--- src/rtl/uart_tx_feeder.sv ---
// Byte FIFO plus launch controller feeding the UART transmitter.
// Bytes are drained one at a time using a tx_start/tx_active level handshake.
module uart_tx_feeder #(
    parameter int unsigned DEPTH  = 16,
    parameter int unsigned ADDR_W = 4
) (
    input  logic              clk,
    input  logic              rst,
    input  logic              wr_en,
    input  logic [7:0]        wr_data,
    input  logic              flush,
    output logic              full,
    output logic              empty,
    output logic [ADDR_W:0]   count,
    output logic              overflow,
    output logic              tx_start,
    output logic [7:0]        tx_data,
    input  logic              tx_active,
    output logic              busy
);

    localparam int unsigned CNT_W = ADDR_W + 1;

    typedef enum logic [1:0] {
        ST_IDLE   = 2'd0,
        ST_LAUNCH = 2'd1,
        ST_DRAIN  = 2'd2
    } state_t;

    logic [7:0]        r_mem [DEPTH];
    logic [ADDR_W-1:0] r_wr_ptr;
    logic [ADDR_W-1:0] r_rd_ptr;
    logic [CNT_W-1:0]  r_count;
    logic              r_full;
    logic              r_empty;
    logic              r_overflow;
    state_t            r_state;
    logic              r_tx_start;
    logic [7:0]        r_tx_data;
    logic              r_busy;

    state_t            w_state_nxt;
    logic              w_tx_start_nxt;
    logic [7:0]        w_tx_data_nxt;
    logic              w_pop;
    logic              w_wr_acc;
    logic              w_wr_drop;
    logic [CNT_W-1:0]  w_count_nxt;

    // Writes are judged on the registered full flag; a same-cycle pop does not make room.
    assign w_wr_acc  = wr_en && !r_full && !flush;
    assign w_wr_drop = wr_en && r_full && !flush;

    always_comb begin
        w_count_nxt = r_count;
        if (flush) begin
            w_count_nxt = '0;
        end else begin
            w_count_nxt = r_count + CNT_W'(w_wr_acc) - CNT_W'(w_pop);
        end
    end

    // Launch FSM: next state and registered output values.
    always_comb begin
        w_state_nxt    = r_state;
        w_tx_start_nxt = r_tx_start;
        w_tx_data_nxt  = r_tx_data;
        w_pop          = 1'b0;
        case (r_state)
            ST_IDLE: begin
                if (!r_empty && !tx_active) begin
                    w_pop          = 1'b1;
                    w_tx_data_nxt  = r_mem[r_rd_ptr];
                    w_tx_start_nxt = 1'b1;
                    w_state_nxt    = ST_LAUNCH;
                end
            end
            ST_LAUNCH: begin
                if (tx_active) begin
                    w_tx_start_nxt = 1'b0;
                    w_state_nxt    = ST_DRAIN;
                end
            end
            ST_DRAIN: begin
                if (!tx_active) begin
                    w_state_nxt = ST_IDLE;
                end
            end
            default: begin
                w_tx_start_nxt = 1'b0;
                w_state_nxt    = ST_IDLE;
            end
        endcase
    end

    always_ff @(posedge clk or posedge rst) begin
        if (rst) begin
            r_state    <= ST_IDLE;
            r_tx_start <= 1'b0;
            r_tx_data  <= 8'h00;
            r_busy     <= 1'b0;
        end else begin
            r_state    <= w_state_nxt;
            r_tx_start <= w_tx_start_nxt;
            r_tx_data  <= w_tx_data_nxt;
            r_busy     <= (w_state_nxt != ST_IDLE);
        end
    end

    // Pointer and occupancy bookkeeping; flush overrides everything.
    always_ff @(posedge clk or posedge rst) begin
        if (rst) begin
            r_wr_ptr   <= '0;
            r_rd_ptr   <= '0;
            r_count    <= '0;
            r_full     <= 1'b0;
            r_empty    <= 1'b1;
            r_overflow <= 1'b0;
        end else begin
            r_count    <= w_count_nxt;
            r_full     <= (w_count_nxt == CNT_W'(DEPTH));
            r_empty    <= (w_count_nxt == '0);
            r_overflow <= w_wr_drop;
            if (flush) begin
                r_wr_ptr <= '0;
                r_rd_ptr <= '0;
            end else begin
                if (w_wr_acc) begin
                    r_wr_ptr <= r_wr_ptr + ADDR_W'(1);
                end
                if (w_pop) begin
                    r_rd_ptr <= r_rd_ptr + ADDR_W'(1);
                end
            end
        end
    end

    always_ff @(posedge clk) begin
        if (w_wr_acc) begin
            r_mem[r_wr_ptr] <= wr_data;
        end
    end

    assign full     = r_full;
    assign empty    = r_empty;
    assign count    = r_count;
    assign overflow = r_overflow;
    assign tx_start = r_tx_start;
    assign tx_data  = r_tx_data;
    assign busy     = r_busy;

endmodule
--- config.mk ---
export PLATFORM = ihp-sg13g2
export DESIGN_NAME = uart_tx_feeder
export DESIGN_NICKNAME = d
export VERILOG_FILES = /design/src/rtl/uart_tx_feeder.sv
export SDC_FILE = /design/constraint.sdc
export NUM_CORES = 1
export LEC_CHECK = 0
export BUFFER_PORTS_ARGS = -buffer_cell sg13g2_buf_2
export CORE_MARGIN = 18
export CORE_UTILIZATION = 30
export CTS_CLUSTER_SIZE = 7
export DETAILED_ROUTE_END_ITERATION = 6
export PLACE_DENSITY = 0.49
export SYNTH_ARGS = -nofsm -noshare
export SYNTH_HDL_FRONTEND = slang
export SYNTH_SLANG_ARGS = --single-unit
--- constraint.sdc ---
create_clock -name clk -period 1.5 [get_ports clk]
set_clock_uncertainty 0.05 [all_clocks]
set_input_delay 0.225 -clock clk [delete_from_list [all_inputs] [get_ports clk]]
set_output_delay 0.225 -clock clk [all_outputs]
set_load 0.005 [all_outputs]
==> results.md, run 1 <==
- Net count, final: 765
- # setup viols final: 0
- CTS tree: built
- Most common cell in the netlist: dfrbpq_1
- I/O pin count: 31
- Top cell type's share of synthesized area: 0.5743
- VDD IR max: 0.009504 V
- CP bufs+invs: 4
- CP required: 1700 ps
- H-tree level count: 5
- HPWL after DPL: 17.53 mm
- GRT Residual Overflow: 0
- WHS: 29.61 ps
- Final Slew Violations: 0
- Die W: 246.6 um
- Vias in the first global route: between 4000 and 5000
- MaxCap Viol Count: 0
- CP endpoint kind: flip-flop
- Largest delay share family, worst path: buffers and inverters
- Cell Area, Placed: 0.01458 mm^2
- Ys flop type: dfrbpq_1
- Period utilisation layout: 0.9632
- Slowest cell on the critical path: dlygate4sd3_1
- RSZ-0062 raised after global routing: false
- Antenna-violating nets left: 0
- Synth area leaders: dfrbpq_1 (57%), mux2_1 (19%), mux4_1 (8.9%)
- Register bit total from synthesis: around 160
- Core area: approximately 0.044 mm^2
- Post-synthesis sequential area ratio: 0.5743
- Clock latency on the worst-skew pair: ~370 ps
- Root buffer selected by CTS: buf_8
- Minimum clock period: 1445 ps
- DR DRC count: 0
- Final Hold Viols: 0
- Failing checks: max-fanout violations
- Power Dens Cells: 773.7 mW/mm^2
- DR pass1 iterations: 4
- Vias: 4540
- Fin util: 0.3701
- Worst Tran Pin Value: 338.4 ps
- Wirelength, routed: 24.18 mm
- Startpoint Class: input pin
- Port bufs: 30
- Clock buffer depth: 3
- Ant diodes: 0
- First-pass GRT wire length: approximately 37 mm
- Worst reg2reg path depth: 7
- Area of the die: just over 0.06 mm^2
- Crit Path Category: input pin to flip-flop
- Clock-pin slew on the worst setup and hold paths: around 30 ps
- Initial antenna violation count: 0
- Pins over their fanout limit: 1
- Iteration-0 DRC Markers: around 190
- Crit path DAT: ~1600 ps
- Final setup TNS: 0 ps
- Post-synthesis area per instance: ~25 um^2
- Largest stage delay on the critical path: 350 ps
- Starting Density: 0.3044
- Die Y: 246.6 um
- Vias per Instance: around 6
- Synth warn: 1
- Run status: complete, but fails checks
- Ratio of cells with drive above 1 in the final layout: 0.1565
- Largest net degree at the start of global routing: 17
- Worst path most repeated cell: nor2b_2
- Worst hold stages: 2
- Tap cell count: 0
- Post-Synthesis Cells: 528
- Most frequent cells after synthesis: dfrbpq_1 (156), mux2_1 (139), mux4_1 (31)
- Total Power: 12.52 mW
- Worst path depth: 9
- Fmax: about 690 MHz
- CTS Sinks: 156
- CP Cell Sequence: dlygate4sd3_1 > buf_2 > nor2b_2 > nor2b_2 > nand3_1 > buf_1 > nor2b_2 > buf_2 > mux2_1
- Crit-path max FO: 5
- GRT Overall Usage: 0.05438
- Final Cell Area: ~0.016 mm^2
- Mapped Area: roughly 0.013 mm^2
- # rows: 55
- Number of CTS-inserted buffers: 49
- Hold Crit Class: input pin to flip-flop
- Layout area overhead: 21.56%
- Yosys cell types: 32
- # fillers: 2660
- Leak: 1825 nW
- Placer Congestion: 0.4739
- Slew HR: 0.8650
- Area leader, netlist: dfrbpq_1
- Area occupied by multi-input gates: 0.005051 mm^2
- Seq. cell area: roughly 0.0076 mm^2
- Routed WL per cell: 32.07 um
kinds of logic after synthesis:
family | count (synthesis) | share of synthesized area
flip-flops | 156 | 0.5743
AO/OA/AOI/OAI | 33 | 0.02506
multiplexers | 170 | 0.2783
XOR/XNOR | 11 | 0.01200
buffers and inverters | 62 | 0.04554
AND/OR/NAND/NOR | 95 | 0.06422
other | 1 | 0.0005454
registers in the layout, indices dropped and copies added (netlist names):
name      cells
overflow      1
r_mem       128
full          1
r_state       2
empty         1
count         5
busy          1
tx_start      1
tx_data       8
r_wr_ptr      4
r_rd_ptr      4
layout make-up:
type                       instances  share of cell area
clock buffer                      49             0.09299
tie                              128             0.05743
inverter                           6            0.002019
clock inverter                     4            0.001346
timing repair buffer             102             0.06147
multi-input combinational        309              0.3123
sequential                       156              0.4725
final timing paths:
check | from | to | slack [ps]
setup / recovery | wr_en | r_mem[11][0] | 60
hold / removal | wr_data[5] | r_mem[6][5] | 30
setup reg to reg | r_rd_ptr[2] | tx_data[7] | 100
hold reg to reg | full | overflow | 250
max in group asynchronous | rst | tx_data[5] | 930
min in group asynchronous | rst | overflow | 140
power breakdown:
| group | internal (mW) | switching [mW] | total (mW) |
|---|---|---|---|
| Clock | 3.17 | 1.40 | 4.57 |
| Sequential | 6.40 | 0.232 | 6.63 |
| Combinational | 0.747 | 0.568 | 1.31 |
repair_timing:
item                                    in CTS  in global routing
resized for setup                            0                  1
setup buffers                                0                  2
endpoints found under the setup margin       0                 10
endpoints found under the hold margin        3                  0
hold buffers                                 3                  0
cell usage in the layout, fill, tap and decap left out:
master,instances
a22oi_1,10
buf_2,48
nor2b_1,14
or3_1,2
a221oi_1,1
mux4_1,31
buf_16,16
dfrbpq_1,156
o21ai_1,10
dlygate4sd3_1,3
buf_1,38
nand4_1,3
mux2_1,139
inv_1,10
nor2b_2,4
xnor2_1,5
nor3_2,2
xor2_1,6
tiehi,128
nor2_1,19
nand2_1,20
and2_1,5
buf_4,8
nor4_1,2
or4_1,2
nand3_1,10
buf_8,38
nand2b_1,4
a21o_1,3
a21oi_1,9
or2_1,1
nor2_2,2
nor3_1,4
and3_1,1
per-layer routing:
layer,wire (um),GRT usage,up-vias
Metal2,12030,0.1265,2100
Metal1,-,-,2361
Metal5,15,0,-
Metal4,352,0,4
Metal3,11790,0.09416,75
metrics by stage:
| stage | cells | setup WS [ps] |
|---|---|---|
| 3_5_place_dp | 696 | 53.36 |
| 2_1_floorplan | 655 | 235.4 |
| 3_3_place_gp | 696 | 40.63 |
| 4_1_cts | 752 | 42.25 |
| 5_1_grt | 754 | 0.1300 |
| 6_report | 754 | 55.16 |
Power figures use the tool's default switching activity.
==> run 2, diff against run 1 <==
- CAP_MARGIN: unset -> 10
- CORE_ASPECT_RATIO: unset -> 1.75
- RECOVER_POWER: unset -> 25
==> run 2 against run 1 <==
Cell count rose by 1.3%. Critical path type unchanged. Sequential power about the same. Register-to-register slack improved by 50 ps. Highest routed layer is now Metal4. Fmax up 1.3%. Power fell by 0.15%. First-iteration DRC count fell by 7.8%. Critical endpoint is now empty. Worst hold slack improved by 5.5 ps. The run still ends with max-fanout violations unresolved. Sequential share of layout area decreased by 0.11 points.
==> results.md, run 2 (same netlist as run 1, synthesis figures left out) <==
- Core area: 0.04384 mm^2 (was 0.04371 mm^2)
- Wirelength, routed: 24.25 mm (was 24.18 mm)
- Crit path from: wr_en (unchanged)
- Max reg flops: 128 (unchanged)
- Ratio of cells with drive above 1 in the final layout: 0.1270 (was 0.1565)
- Min-delay src: wr_data[6] (was wr_data[5])
- Net count, final: 775 (was 765)
- Largest net degree at the start of global routing: 17 (unchanged)
- GRT Overall Usage: 0.05519 (was 0.05438)
- Run status: complete, but fails checks (unchanged)
- Vias per Instance: 5.944 (was 6.021)
- Clock-pin slew on the worst setup and hold paths: 30 ps (about the same)
- Crit Path Category: input pin to flip-flop (unchanged)
- Fmax: 701.1 MHz (was 692.1 MHz)
- Metal4 wire length: 907 um (was 352 um)
- Clock latency on the worst-skew pair: 380 ps (was 370 ps)
- Area of the die: 0.06141 mm^2 (was 0.06082 mm^2)
- Top reg by flops: r_mem (unchanged)
- Reg2reg setup slack: 150 ps (was 100 ps)
- Final Hold Viols: 0 (unchanged)
- RSZ-0062 raised after global routing: false (unchanged)
- I/O pin count: 31 (unchanged)
- Layout area overhead: 21.83% (was 21.56%)
- CTS Sinks: 156 (unchanged)
- Cell Area, Placed: 0.01463 mm^2 (was 0.01458 mm^2)
- Starting Density: 0.3035 (was 0.3044)
- Number of CTS-inserted buffers: 49 (unchanged)
- Leak: 1826 nW (was 1825 nW)
- Die Y: 314.6 um (was 246.6 um)
- Post-CTS setup buffer count: 0 (unchanged)
- Vias in the first global route: 5044 (was 4993)
- HPWL after DPL: 18.34 mm (was 17.53 mm)
- Hold Crit Class: input pin to flip-flop (unchanged)
- Worst Tran Pin Value: 340.5 ps (was 338.4 ps)
- Final Slew Violations: 0 (unchanged)
- Commonest cells after routing, fill and taps aside: dfrbpq_1 (156), mux2_1 (139), tiehi (128) (unchanged)
- MaxCap Viol Count: 0 (unchanged)
- GRT Residual Overflow: 0 (unchanged)
- Initial antenna violation count: 0 (unchanged)
- Fin util: 0.3698 (was 0.3701)
- Final Cell Area: 0.01621 mm^2 (was 0.01618 mm^2)
- Startpoint Class: input pin (unchanged)
- DR DRC count: 0 (unchanged)
- # setup viols final: 0 (unchanged)
- CTS tree: built (unchanged)
- Crit-path max FO: 7 (was 5)
- Clock buffer depth: 3 (unchanged)
- Power Dens Cells: 770.9 mW/mm^2 (was 773.7 mW/mm^2)
- Antenna-violating nets left: 0 (unchanged)
- Port bufs: 30 (unchanged)
- CP required: 1670 ps (was 1700 ps)
- Final setup TNS: 0 ps (unchanged)
- Vias: 4541 (was 4540)
- VDD IR max: 0.01076 V (was 0.009504 V)
- # rows: 73 (was 55)
- Slew HR: 0.8642 (was 0.8650)
- Iteration-0 DRC Markers: 177 (was 192)
- R2r startpoint: r_rd_ptr[1] (was r_rd_ptr[2])
- Die W: 195.2 um (was 246.6 um)
- Crit path DAT: 1590 ps (was 1640 ps)
- Ant diodes: 0 (unchanged)
- Routed WL per cell: 31.74 um (was 32.07 um)
- Pins over their fanout limit: 1 (unchanged)
- Root buffer selected by CTS: buf_8 (unchanged)
- Most common cell after layout, fill and taps aside: dfrbpq_1 (unchanged)
- Period utilisation layout: 0.9508 (was 0.9632)
- H-tree level count: 5 (unchanged)
- DR pass1 iterations: 4 (unchanged)
- WL Metal3: 9.500 mm (was 11.79 mm)
- Wl on Metal2: 13.84 mm (was 12.03 mm)
- First-pass GRT wire length: 37.13 mm (was 36.76 mm)
- CP endpoint kind: flip-flop (unchanged)
- Failing checks: max-fanout violations (unchanged)
- Minimum clock period: 1426 ps (was 1445 ps)
- Tap cell count: 0 (unchanged)
- Placer Congestion: 0.4641 (was 0.4739)
## run 2: changes by cell type in the layout (fill, tap and decap cells not counted)
cell / previous run / this run
buf_4: 8 / 5
buf_2: 48 / 30
buf_1: 38 / 67
dlygate4sd3_1: 3 / 5
## run 2: layout make-up
cell class	instances	area, um^2
multi-input combinational	309	5051
fill	2706	27630
tie	128	929.0
timing repair buffer	112	1031
inverter	6	32.66
sequential	156	7642
clock inverter	4	21.77
clock buffer	49	1504
## run 2: power breakdown
part / total [mW] / internal, mW / switching, mW
clock network: 4.57 / 3.17 / 1.40
registers: 6.63 / 6.40 / 0.238
logic: 1.29 / 0.733 / 0.562
## run 2: critical path: stages
cell and delay (ps):
dlygate4sd3_1 350, buf_2 80, nor2b_2 130, nor2b_2 160
buf_1 180, xnor2_1 190, o21ai_1 90, a221oi_1 190
## run 2: worst paths after layout
kind / end / cells past startpoint
worst min register to register: tx_start / 1
min in group asynchronous: r_rd_ptr[3] / 2
worst max register to register: tx_data[6] / 6
worst max-delay path: empty / 8
max in group asynchronous: tx_data[6] / 3
worst min-delay path: r_mem[6][6] / 2
## run 2: per-layer routing
metal   share of wire  up-vias  global-route usage
Metal3           0.39       71             0.07765
Metal5              0        -                   0
Metal2           0.57     2075              0.1496
Metal1              -     2395                   -
Metal4          0.037        0            0.002462
## run 2: metrics by stage
stage	std cells	power [mW]	hold WS, ps	setup slack, ps
6_report	764	12.50	35.11	73.73
5_1_grt	764	12.96	8.117	10.90
4_1_cts	764	12.63	7.045	73.20
3_5_place_dp	706	8.020	250.8	47.75
3_3_place_gp	706	7.996	235.1	71.37
2_1_floorplan	655	7.531	227.8	235.4
## run 2: timing repair
item | in CTS | in global routing
hold endpoints to repair | 9 | 0
setup endpoints to repair | 0 | 2
hold buffers | 5 | 0
gates resized for setup | 0 | 1
==> run 3, diff against run 2 <==
- ABC_AREA: unset -> 1
==> run 3 against run 2 <==
The run still ends with max-fanout violations unresolved. Worst setup slack gained 33 ps. Fmax grew 2.4%. Synthesized cell count grew 58%. Non-clock buffer count grew 33. Register-to-register slack is essentially flat. Cell count grew 45%. Cell area grew 2.2%. Combinational power grew 4%. Flip-flop and latch count is the same. Critical path depth grew 4. Routed wire length grew 17%.
==> results.md, run 3 <==
- Register bit total from synthesis: 156 (unchanged)
- Worst reg2reg path depth: 11 (was 6)
- CP bufs+invs: 2 (was 3)
- Run status: complete, but fails checks (unchanged)
- Port bufs: 30 (unchanged)
- Post-synthesis area per instance: 15.85 um^2 (was 25.20 um^2)
- Vias in the first global route: 6212 (was 5044)
- Clock-pin slew on the worst setup and hold paths: 20 ps (was 30 ps)
- Final Cell Area: 0.01657 mm^2 (was 0.01621 mm^2)
- Cell Area, Placed: 0.01494 mm^2 (was 0.01463 mm^2)
- Layout area overhead: 25.23% (was 21.83%)
- # setup viols final: 0 (unchanged)
- Largest stage delay on the critical path: 350 ps (about the same)
- CTS tree: built (unchanged)
- GRT Residual Overflow: 0 (unchanged)
- Startpoint Class: input pin (unchanged)
- Clock buffer depth: 3 (unchanged)
- Crit path DAT: 1600 ps (was 1590 ps)
- Starting Density: 0.3028 (was 0.3035)
- Ratio of cells with drive above 1 in the final layout: 0.1138 (was 0.1270)
- Wirelength, routed: 28.37 mm (was 24.25 mm)
- Critical path endpoint: empty (unchanged)
- Most common cell in the netlist: o21ai_1 (was dfrbpq_1)
- DR DRC count: 0 (unchanged)
- DR pass1 iterations: 4 (unchanged)
- Clock latency on the worst-skew pair: 380 ps (about the same)
- Final Slew Violations: 0 (unchanged)
- Leak: 1766 nW (was 1826 nW)
- Post-Synthesis Cells: 835 (was 528)
- Worst Tran Pin Value: 313.0 ps (was 340.5 ps)
- R2R Path End: empty (was tx_data[6])
- Comb pwr share: 0.106 (was 0.104)
- Most frequent cells after synthesis: o21ai_1 (195), nand2_1 (163), dfrbpq_1 (156) (was dfrbpq_1 (156), mux2_1 (139), mux4_1 (31))
- Minimum clock period: 1393 ps (was 1426 ps)
- XOR/XNOR Fraction of Synth Area: 0.001097 (was 0.01200)
- H-tree level count: 5 (unchanged)
- Root buffer selected by CTS: buf_8 (unchanged)
- Reg2reg setup slack: 150 ps (about the same)
- First-pass GRT wire length: 42.94 mm (was 37.13 mm)
- Int Power: 10.14 mW (was 10.30 mW)
- Mux cell area share after synthesis: 0 (was 0.2783)
- Slowest cell on the critical path: dlygate4sd3_1 (unchanged)
- Routed WL per cell: 25.63 um (was 31.74 um)
- Most common cell after layout, fill and taps aside: o21ai_1 (was dfrbpq_1)
- Antenna-violating nets left: 0 (unchanged)
- # fillers: 2834 (was 2706)
- Hold Crit Class: input pin to flip-flop (unchanged)
- Die W: 194.8 um (was 195.2 um)
- Simple-gate portion of the synthesized area: 0.1984 (was 0.06422)
- Core area: 0.04371 mm^2 (was 0.04384 mm^2)
- Pins over their fanout limit: 1 (unchanged)
- Switching power: 2.453 mW (was 2.197 mW)
- Top reg by flops: r_mem (unchanged)
- CTS Sinks: 156 (unchanged)
- I/O pin count: 31 (unchanged)
- RSZ-0062 raised after global routing: true (was false)
- Synth warn: 1 (unchanged)
- CP required: 1700 ps (was 1670 ps)
- Largest delay share family, worst path: simple AND/OR/NAND/NOR gates (was buffers and inverters)
- Ant diodes: 0 (unchanged)
- Failing checks: max-fanout violations (unchanged)
- Worst path most repeated cell: nand2_2 (was nor2b_2)
- Crit-path max FO: 5 (was 7)
- Synth area leaders: dfrbpq_1 (58%), o21ai_1 (13%), nand2_1 (8.9%) (was dfrbpq_1 (57%), mux2_1 (19%), mux4_1 (8.9%))
- Largest net degree at the start of global routing: 17 (unchanged)
- Total Power: 12.60 mW (was 12.50 mW)
- Main combinational cell family by area after synthesis: simple AND/OR/NAND/NOR gates (was multiplexers)
- Crit path setup slack, layout: 106.5 ps (was 73.73 ps)
- Power Dens Cells: 760.3 mW/mm^2 (was 770.9 mW/mm^2)
- Clock Power Share: 0.365 (about the same)
- Sequential power share: 0.529 (was 0.531)
- Commonest cells after routing, fill and taps aside: o21ai_1 (195), nand2_1 (162), dfrbpq_1 (156) (was dfrbpq_1 (156), mux2_1 (139), tiehi (128))
- Ys flop type: dfrbpq_1 (unchanged)
- Crit path from: wr_en (unchanged)
- Die Y: 313.9 um (was 314.6 um)
- VDD IR max: 0.01381 V (was 0.01076 V)
- Post-synthesis compound-gate area fraction: 0.1616 (was 0.02506)
- Crit Path Category: input pin to flip-flop (unchanged)
- Max reg flops: 128 (unchanged)
- Initial antenna violation count: 0 (unchanged)
- Placer Congestion: 0.4708 (was 0.4641)
- Worst path depth: 12 (was 8)
- GRT Overall Usage: 0.06332 (was 0.05519)
- Number of CTS-inserted buffers: 49 (unchanged)
- Vias: 6202 (was 4541)
- Slew HR: 0.8752 (was 0.8642)
- Final Hold Viols: 0 (unchanged)
- Area leader, netlist: dfrbpq_1 (unchanged)
- CP endpoint kind: flip-flop (unchanged)
- Tap cell count: 0 (unchanged)
- Yosys cell types: 26 (was 32)
- Area of the die: 0.06113 mm^2 (was 0.06141 mm^2)
- Mapped Area: 0.01323 mm^2 (was 0.01331 mm^2)
- HPWL after DPL: 21.88 mm (was 18.34 mm)
- Net count, final: 1118 (was 775)
- Period utilisation layout: 0.9290 (was 0.9508)
- Switch share: 0.1947 (was 0.1758)
- Pre-CTS setup slack: -53.09 ps (was 47.75 ps)
- R2r startpoint: full (was r_rd_ptr[1])
- # rows: 73 (unchanged)
- CP Cell Sequence: dlygate4sd3_1 > buf_2 > nand3_1 > nand2_2 > nand2_1 > nand2_2 > nand2_2 > nor2b_1 > nor2_1 > nand2_2 > nor2_2 > nand2_1 (was dlygate4sd3_1 > buf_2 > nor2b_2 > nor2b_2 > buf_1 > xnor2_1 > o21ai_1 > a221oi_1)
- Iteration-0 DRC Markers: 297 (was 177)
- Post-synthesis sequential area ratio: 0.5775 (was 0.5743)
- MaxCap Viol Count: 0 (unchanged)
- Fmax: 717.6 MHz (was 701.1 MHz)
- Top cell type's share of synthesized area: 0.5775 (was 0.5743)
- Vias per Instance: 5.603 (was 5.944)
==> run 3: cell count changes after synthesis, sizes merged, moves of 9 or more <==
cell    previous run  this run
mux2             139         0
nand3             10        32
inv                6        70
nor2b             18         3
a21oi              9        39
mux4              31         0
nand2b             4        26
nor2              21        48
o21ai             10       195
nand2             20       178
a22oi             10         1
==> run 3: metrics by stage <==
step	hold slack, ps	utilization	cells	TNS [ps]
floorplan	215.7	-	962	0
global placement	225.1	0.3418	1045	-2.126
detailed placement	228.8	0.3418	1045	-418.6
CTS	17.96	0.3786	1103	0
global route	24.07	0.3792	1107	-0.3828
finish	33.61	0.3792	1107	0
==> run 3: layout make-up <==
class | instances | area, um^2 | area share
flip-flops and latches | 156 | 7642 | 0.4611
repair buffers | 145 | 1299 | 0.07839
clock inverters | 4 | 21.77 | 0.001314
tie cells | 128 | 929.0 | 0.05605
inverters | 70 | 393.7 | 0.02376
multi-input cells | 555 | 4783 | 0.2886
clock buffers | 49 | 1504 | 0.09076
==> run 3: cell families (layout without fill, tap and decap cells) <==
family	after synthesis	count (layout)
and+or+nand+nor	319	319
other	1	128
AOI/OAI and AO/OA	235	235
DFF	156	156
buffers and inverters	123	268
xor gates and xnor gates	1	1
==> run 3: worst min-delay path by stage <==
stage / slack, ps / depth (start not counted) / to / startpoint
after floorplan: 220 / 2 / r_mem[0][2] / r_mem[0][2]
after global placement: 230 / 2 / r_mem[5][6] / r_mem[5][6]
after detailed placement: 230 / 2 / r_mem[8][1] / r_mem[8][1]
after CTS: 20 / 3 / r_mem[13][5] / wr_data[5]
after global routing: 20 / 3 / r_mem[4][1] / wr_data[1]
final: 30 / 3 / r_mem[13][5] / wr_data[5]
==> run 3: worst reg2reg max path, stage by stage, from the launching register on <==
cell and delay (ps):
dfrbpq_1 190, inv_1 50, nand3_1 220, nand2_2 130
nand2_1 100, nand2_2 60, nand2_2 70, nor2b_1 90
nor2_1 80, nand2_2 90, nor2_2 60, nand2_1 50
==> run 3: layer usage <==
metal | wire length, um | global-route usage | vias up
Metal1 | - | - | 3297
Metal2 | 16440 | 0.1767 | 2810
Metal3 | 10960 | 0.08648 | 95
Metal4 | 979 | 0.001307 | 0
Metal5 | 0 | 0 | -
==> run 3: timing repair <==
action,in CTS,in global routing
endpoints found under the hold margin,6,0
setup endpoints to repair,0,25
hold buffers,5,0
resized for setup,0,3
setup buffers,0,4
==> run 3: power groups by stage <==
stage                     clock network (mW)  logic (mW)  registers, mW
after floorplan                            0       0.889           6.65
after global placement                     0        1.36           6.72
after detailed placement                   0        1.37           6.72
after CTS                               4.65        1.38           6.68
after global routing                    4.84        1.53           6.72
final                                   4.60        1.34           6.66
